[src/rtl/xbar_output_buffer.sv]
// ----------------------------------------------------------------------------
// xbar_output_buffer
//
// Purpose:
//   Per-output-port FIFO between the switch crossbar and the outgoing link of a
//   mesh router. The crossbar control unit writes flits with wr_en_i/data_i and
//   watches full_o. The link side is a show-ahead valid/ready interface that
//   always presents the oldest stored flit on data_o.
//
// Parameters:
//   DATA_W  flit width in bits
//   DEPTH   number of FIFO entries (power of two, >= 2)
//
// Ports:
//   clk_i     clock, all state updates on the rising edge
//   rst_ni    synchronous active-low reset (pointers and occupancy only)
//   wr_en_i   write strobe from the crossbar control unit
//   data_i    flit from the crossbar mux
//   full_o    FIFO holds DEPTH entries
//   data_o    head flit toward the link (don't-care while vld_o = 0)
//   vld_o     data_o holds a valid flit
//   rdy_i     link consumer accepts data_o this cycle
//   count_o   current occupancy, 0..DEPTH
//   ovf_o     sticky overflow flag (only with OUT_BUF_OVF_EN)
//
// Configuration:
//   OUT_BUF_OVF_EN  when defined, adds ovf_o, which sets on the cycle after a
//                   write is rejected because the FIFO is full and holds until
//                   reset. When undefined, rejected writes vanish silently.
// ----------------------------------------------------------------------------
module xbar_output_buffer #(
    parameter int unsigned DATA_W = 8,
    parameter int unsigned DEPTH  = 4
) (
    input  logic                     clk_i,
    input  logic                     rst_ni,
    input  logic                     wr_en_i,
    input  logic [DATA_W-1:0]        data_i,
    output logic                     full_o,
    output logic [DATA_W-1:0]        data_o,
    output logic                     vld_o,
    input  logic                     rdy_i,
`ifdef OUT_BUF_OVF_EN
    output logic                     ovf_o,
`endif
    output logic [$clog2(DEPTH):0]   count_o
);

    // Storage index width and pointer width. The extra pointer bit lets the
    // pointers run modulo 2*DEPTH, so their difference equals occupancy.
    localparam int unsigned IdxW = $clog2(DEPTH);
    localparam int unsigned PtrW = IdxW + 1;

    localparam logic [PtrW-1:0] PtrOne   = PtrW'(1);
    localparam logic [PtrW-1:0] DepthVal = PtrW'(DEPTH);
    localparam logic [PtrW-1:0] Zero     = '0;

    // ------------------------------------------------------------------------
    // State
    // ------------------------------------------------------------------------
    logic [PtrW-1:0]   wr_ptr_q, wr_ptr_d;
    logic [PtrW-1:0]   rd_ptr_q, rd_ptr_d;
    logic [PtrW-1:0]   count_q,  count_d;
    logic [DATA_W-1:0] mem_q [DEPTH];

    logic [IdxW-1:0]   wr_idx;
    logic [IdxW-1:0]   rd_idx;

    logic              full;
    logic              not_empty;
    logic              wr_accept;
    logic              wr_reject;
    logic              rd_fire;

    // ------------------------------------------------------------------------
    // Status decode, purely from registered state so that no output has a
    // combinational path from wr_en_i or rdy_i.
    // ------------------------------------------------------------------------
    assign full      = (count_q == DepthVal);
    assign not_empty = (count_q != Zero);

    assign wr_idx = wr_ptr_q[IdxW-1:0];
    assign rd_idx = rd_ptr_q[IdxW-1:0];

    // ------------------------------------------------------------------------
    // Handshake qualification
    // ------------------------------------------------------------------------
    // A write while full is dropped even if the head leaves in the same cycle;
    // the freed slot only becomes writable on the next cycle.
    assign wr_accept = wr_en_i && !full;
    assign wr_reject = wr_en_i && full;

    // An idle consumer asserting rdy_i against an empty FIFO does nothing.
    assign rd_fire   = not_empty && rdy_i;

    // ------------------------------------------------------------------------
    // Next-state logic
    // ------------------------------------------------------------------------
    always_comb begin
        wr_ptr_d = wr_ptr_q;
        rd_ptr_d = rd_ptr_q;
        count_d  = count_q;

        if (wr_accept) begin
            wr_ptr_d = wr_ptr_q + PtrOne;
        end

        if (rd_fire) begin
            rd_ptr_d = rd_ptr_q + PtrOne;
        end

        unique case ({wr_accept, rd_fire})
            2'b10:   count_d = count_q + PtrOne;
            2'b01:   count_d = count_q - PtrOne;
            default: count_d = count_q;
        endcase
    end

    // ------------------------------------------------------------------------
    // Control registers, synchronous reset
    // ------------------------------------------------------------------------
    always_ff @(posedge clk_i) begin
        if (!rst_ni) begin
            wr_ptr_q <= Zero;
            rd_ptr_q <= Zero;
            count_q  <= Zero;
        end else begin
            wr_ptr_q <= wr_ptr_d;
            rd_ptr_q <= rd_ptr_d;
            count_q  <= count_d;
        end
    end

    // ------------------------------------------------------------------------
    // Flit storage. Not reset: an entry is only observable after it has been
    // written, because vld_o gates the head.
    // A write during reset must not be able to disturb anything visible, and
    // since the pointers are being cleared it cannot, so no reset gating here.
    // ------------------------------------------------------------------------
    always_ff @(posedge clk_i) begin
        if (wr_accept) begin
            mem_q[wr_idx] <= data_i;
        end
    end

    // ------------------------------------------------------------------------
    // Optional sticky overflow flag
    // ------------------------------------------------------------------------
`ifdef OUT_BUF_OVF_EN
    logic ovf_q, ovf_d;

    always_comb begin
        ovf_d = ovf_q;
        if (wr_reject) begin
            ovf_d = 1'b1;
        end
    end

    always_ff @(posedge clk_i) begin
        if (!rst_ni) begin
            ovf_q <= 1'b0;
        end else begin
            ovf_q <= ovf_d;
        end
    end

    assign ovf_o = ovf_q;
`else
    // Rejects cannot occur with a well-behaved control unit; the strobe is
    // left unobserved in this build.
    logic unused_wr_reject;
    assign unused_wr_reject = wr_reject;
`endif

    // ------------------------------------------------------------------------
    // Outputs
    // ------------------------------------------------------------------------
    assign full_o  = full;
    assign vld_o   = not_empty;
    assign data_o  = mem_q[rd_idx];   // show-ahead head flit
    assign count_o = count_q;

    // ------------------------------------------------------------------------
    // Internal consistency checks
    // ------------------------------------------------------------------------
    // Occupancy never exceeds the storage size.
    a_count_bound : assert property (@(posedge clk_i) disable iff (!rst_ni)
        count_q <= DepthVal);

    // Occupancy always matches the pointer distance modulo 2*DEPTH.
    a_count_ptr : assert property (@(posedge clk_i) disable iff (!rst_ni)
        count_q == PtrW'(wr_ptr_q - rd_ptr_q));

    // A stalled head stays put until the consumer takes it.
    a_hold_head : assert property (@(posedge clk_i) disable iff (!rst_ni)
        (not_empty && !rdy_i) |=> (rd_ptr_q == $past(rd_ptr_q)));

endmodule

[config.mk]
export PLATFORM = ihp-sg13g2
export DESIGN_NAME = xbar_output_buffer
export DESIGN_NICKNAME = d
export VERILOG_FILES = /design/src/rtl/xbar_output_buffer.sv
export SDC_FILE = /design/constraint.sdc
export NUM_CORES = 1
export LEC_CHECK = 0
export ABC_AREA = 0
export BUFFER_PORTS_ARGS = -buffer_cell sg13g2_buf_2
export CORE_ASPECT_RATIO = 1.5
export CORE_MARGIN = 18
export CORE_UTILIZATION = 58
export CTS_BUF_LIST = sg13g2_buf_8
export CTS_CLUSTER_DIAMETER = 50
export DETAILED_ROUTE_END_ITERATION = 12
export GPL_TIMING_DRIVEN = 0
export PLACE_DENSITY_LB_ADDON = 0.3
export RECOVER_POWER = 50
export SETUP_SLACK_MARGIN = 0.3
export SLEW_MARGIN = 20
export SYNTH_ARGS = -nofsm -noshare
export SYNTH_HDL_FRONTEND = slang
export SYNTH_SLANG_ARGS = --single-unit
[constraint.sdc]
create_clock -name clk_i -period 1.2 [get_ports clk_i]
set_input_delay 0.12 -clock clk_i [delete_from_list [all_inputs] [get_ports clk_i]]
set_output_delay 0.12 -clock clk_i [all_outputs]
set_load 0.1 [all_outputs]
After elaboration in Yosys (flattened, before gate mapping)
Memories as Yosys holds them, arrays and structs flattened. A register that Yosys moved wholly into a read port is not among the register bits. Index checks and enable logic that the tools add are counted.

Flip-flop bits (word level): 9. Bits in latches: 0. Bits in writable memories: 32. Memory bits (read-only): 0. Input port bits: 12. Output and inout bits: 13. Logic and storage cells: 21. Memories kept: 1.

Memory list: mem_q (words 4, bits a word 8, read ports 1, clocked after memory_dff 1, write ports 1, RTL line 64) `logic [DATA_W-1:0] mem_q [DEPTH];`.

$add $sub $neg: 4. $mul: 0. Divide/modulo/power cells: 0. $lt $le $gt $ge: 0. Equality and inequality tests: 3. Shifts and indexed selects: 0. Mux-type cells: 5. Bitwise gates (word level): 0. Reduce and logical (&&, ||, !) cells: 5.

Operators by type and width (number): 3-bit by 1-bit adder with 3-bit output (second input constant) (3); 3-bit case mux with 2 select lines (1); 2-bit 2-to-1 mux (2); 3-bit equality test (second input constant) (1); 3-bit nonzero test (1); 3-bit by 1-bit subtractor with 3-bit output (second input constant) (1); 2-bit by 1-bit equality test with 1-bit output (second input constant) (1); 2-bit equality test (second input constant) (1); 1-bit logical AND (2); 1-bit 2-to-1 mux (2); 2-bit nonzero test (1); 1-bit logical NOT (1).

Longest topological paths before layout
Depth after elaboration: 5. Gate-level depth with buffers: 6. Depth with buffers taken out: 4.

Worst setup path after synthesis
No wires, ideal clock.

Path type: flip-flop to flip-flop. Start point: register count_q[1], in the netlist count_o[1]. End point: register with a tool-made name. Setup time: 0.125 ns. Arrival time: 1.416 ns. Required time: 1.075 ns. Path slack: -0.341 ns. Stages on the path, launching flop included: 6. Buffers on the path: 1. Clock period less this slack: 1.541 ns. Cell sequence: dfrbpq_1 > buf_1 > or3_1 > nand3_1 > xor2_1 > nor2_1.

RTL lines: from (decl) (RTL line 63) `logic [PtrW-1:0] count_q, count_d;`; from (signal assigned) (RTL line 126) `count_q <= Zero;`; from (signal assigned) (RTL line 130) `count_q <= count_d;`.

Worst setup path after layout
Start point: register count_q[0], in the netlist count_o[0]. End point: output port full_o.

Word-level cells in the longest chain between the ends: 1.

Ends and longest elaborated chain: 3-bit equality test (RTL line 79) `assign full = (count_q == DepthVal);`; to (decl) (RTL line 39) `output logic full_o,`.

Every way passes these cells.

==> flow_metrics.tcl <==
set metrics [dict create \
    status "completed" \
    fp.dieArea_mm2 0.0128 \
    port_buffers 24 \
    ys_seq_elements 41 \
    path_class "reg2out" \
    cp.depth 6 \
    syn-cell-area_mm2 0.00342 \
    synthTopCellsByArea "dfrbpq_1 59%, mux2_1 18%, mux4_1 8.9%, nor2_1 1.7%, nand3_1 1.3%" \
    ys_types 25 \
    row_count 24 \
    multi_input_area_mm2 0.00132 \
    yosysSeqAreaShare 0.587 \
    layout.nets 235 \
    dp.cells 202 \
    num-fill-cells 220 \
    place_ws_ps -158 \
    maxSlewHeadroom 0.832 \
    max_cap_viol_count 0 \
    p_leak_nw 113 \
    die_w_um 98.7 \
    slew_violations 0 \
    min_period_over_period 0.899 \
    nWellTaps 0 \
    worstPathArrival_ps 960 \
    die_h_um 130 \
    avgSynthCellArea_um2 25.3 \
    routed_via_density 5.63 \
    core_mm2 0.00566 \
    area_growth_pct 28.8 \
    cp_slowest_stage_delay_ps 220 \
    synthCells 135 \
    fin_util 0.778 \
    initial_utilization 0.604 \
    drive_gt1_frac 0.211 \
    ff2ff_setup_slack_ps 130 \
    grt_antenna_before_repair 0 \
    yosysWarnings 1 \
    cts-buffers-inserted 9 \
    wire_per_inst_um 24.7 \
    routed_wl_um 5640 \
    clock_sinks 41 \
    vias 1283 \
    finClkSkew_ps 2.11 \
    gp_congestion 0.486 \
    pwr_density_cell_mw_per_mm2 935 \
    cts_max_level 3 \
    crit_start "count_o[0]$_SDFFE_PN0P_" \
    antenna_cells 0 \
    hpwl_um 4120 \
    hold_violations 0 \
    hold_path.class "in2reg" \
    clk_path_buf_depth 2 \
    finalPower_mw 4.12 \
    tightest_slew_ps 421 \
    ff_latch_area_mm2 0.00201 \
    clk_latency_ps 170 \
    cp-endpoint "full_o" \
    timing.rr.start "count_o[0]$_SDFFE_PN0P_" \
    io_pins 25 \
    track_usage 0.0659 \
    drv_fanout 0 \
    start_kind "flop" \
    grt_pass1_wl_um 8920 \
    fin_ws_ps 121 \
    hold_path_depth 3 \
    critPathTopFamily "buffers and inverters" \
    cp.required_ps 1080 \
    r2r-end "mem_q[3][6]$_DFFE_PP_" \
    ant_nets 0 \
    r2r_cells 7 \
    max_freq_ghz 0.926 \
    cpMaxStageDelayCell "buf_2" \
    cts_tree "done" \
    setup_viol 0 \
    grt-ovfl-total 0 \
    critical_path.max_fanout 2 \
    hold_slack_ps 122 \
    grt_max_degree 9 \
    dr.first_iter.drc_count 80 \
    synth_top_area_share 0.587 \
    rsz0062_at_grt "yes" \
    remaining_drc_errors 0 \
    cp-end-kind "output pin" \
    grt_pass1_vias 1318 \
    cpMostUsedCell "buf_1" \
    path_buf_inv 4 \
    vdd_drop_max_mv 8.91 \
    path_clk_slew_ps 30 \
    final.min_clock_period_ps 1080 \
    fin_cells 228 \
    yosysTopAreaCell "dfrbpq_1" \
    drt_pass1_iterations 4 \
    clockRootBuffer "buf_8" \
    crit_chain "buf_8, nand2b_1, buf_1, buf_1, nor2_2, buf_2" \
]
[routing by layer]
| layer | routed length, um | up-vias | global-route usage |
|---|---|---|---|
| Metal5 | 0 | - | 0 |
| Metal2 | 3390 | 575 | 0.187 |
| Metal1 | - | 672 | - |
| Metal4 | 196 | 0 | 0.00256 |
| Metal3 | 2050 | 36 | 0.0843 |
[worst min-delay path: stages]
cell,delay [ps]
buf_2,70
nand3_1,40
nor2_1,30
[per-stage QoR]
stage	TNS (ps)	instance area, um^2
6_report	0	4410
5_1_grt	0	4410
2_1_floorplan	-181	3760
3_5_place_dp	-1180	4000
3_3_place_gp	-10.7	3980
4_1_cts	0	4540
[how the worst min path moves through the flow]
stage | from | to | slack, ps
6_report | rst_ni | count_o[1]$_SDFFE_PN0P_ | 120
5_1_grt | rst_ni | count_o[1]$_SDFFE_PN0P_ | 110
4_1_cts | rst_ni | count_o[1]$_SDFFE_PN0P_ | 110
3_5_place_dp | rst_ni | count_o[1]$_SDFFE_PN0P_ | 290
3_3_place_gp | rst_ni | count_o[1]$_SDFFE_PN0P_ | 290
2_1_floorplan | rst_ni | count_o[1]$_SDFFE_PN0P_ | 210
[power by group]
group / switching [mW] / total (mW) / internal, mW
Combinational: 0.432 / 0.780 / 0.348
Clock: 0.359 / 0.927 / 0.568
Sequential: 0.119 / 2.41 / 2.29
[area by class of cell]
class	instances	area share
sequential	41	0.457
multi-input combinational	83	0.300
timing repair buffer	37	0.0857
tie	41	0.0675
clock buffer	9	0.0482
buffer	7	0.0288
clock inverter	7	0.00865
inverter	3	0.00412
[cells in the mapped netlist]
| master | number |
|---|---|
| dfrbpq_1 | 41 |
| mux2_1 | 33 |
| mux4_1 | 8 |
| nor2_1 | 8 |
| nand3_1 | 5 |
| nor2b_1 | 5 |
| nand2b_1 | 4 |
| a21oi_1 | 3 |
| buf_1 | 3 |
| buf_4 | 3 |
| inv_1 | 3 |
| o21ai_1 | 3 |
| nand2_1 | 2 |
| or2_1 | 2 |
| xor2_1 | 2 |
| a221oi_1 | 1 |
| and4_1 | 1 |
| buf_2 | 1 |
| nand4_1 | 1 |
| nor3_2 | 1 |
| nor4_1 | 1 |
| or3_1 | 1 |
| or4_1 | 1 |
| tiehi | 1 |
| xnor2_1 | 1 |
[state kept, by name, summed over array words and instances (netlist names), named ones only]
| signal | flops |
|---|---|
| count_o | 3 |
| mem_q | 32 |
| wr_ptr_q | 2 |
| rd_ptr_q | 2 |
[kinds of logic (layout without fill, tap and decap cells)]
| kind of cell | Yosys count | in the layout | share of synthesized area |
|---|---|---|---|
| and+or+nand+nor | 32 | 32 | 0.0870 |
| AOI/OAI and AO/OA | 7 | 7 | 0.0202 |
| xor gates and xnor gates | 3 | 3 | 0.0127 |
| other | 1 | 41 | 0.00212 |
| buffers and inverters | 10 | 63 | 0.0265 |
| muxes | 41 | 41 | 0.264 |
| DFF | 41 | 41 | 0.587 |
[cells in the final DEF, fill, tap and decap left out, types with 2 or more instances in the layout]
cell,Yosys,routed
tiehi,1,41
a21oi_1,3,3
dfrbpq_2,0,2
dfrbpq_1,41,39
nor2_1,8,7
buf_2,1,22
nand3_1,5,5
o21ai_1,3,3
mux2_1,33,33
buf_4,3,2
buf_1,3,12
nand2b_1,4,4
nand2_1,2,2
mux4_1,8,8
or2_1,2,2
inv_1,3,9
nor2b_1,5,4
buf_8,0,17
xor2_1,2,2
[what timing repair did]
item,CTS,global route
pin swaps,5,6
resized for setup,30,5
hold buffers,0,0
setup endpoints to repair,46,51
setup buffers,8,2
Power figures use the tool's default switching activity.
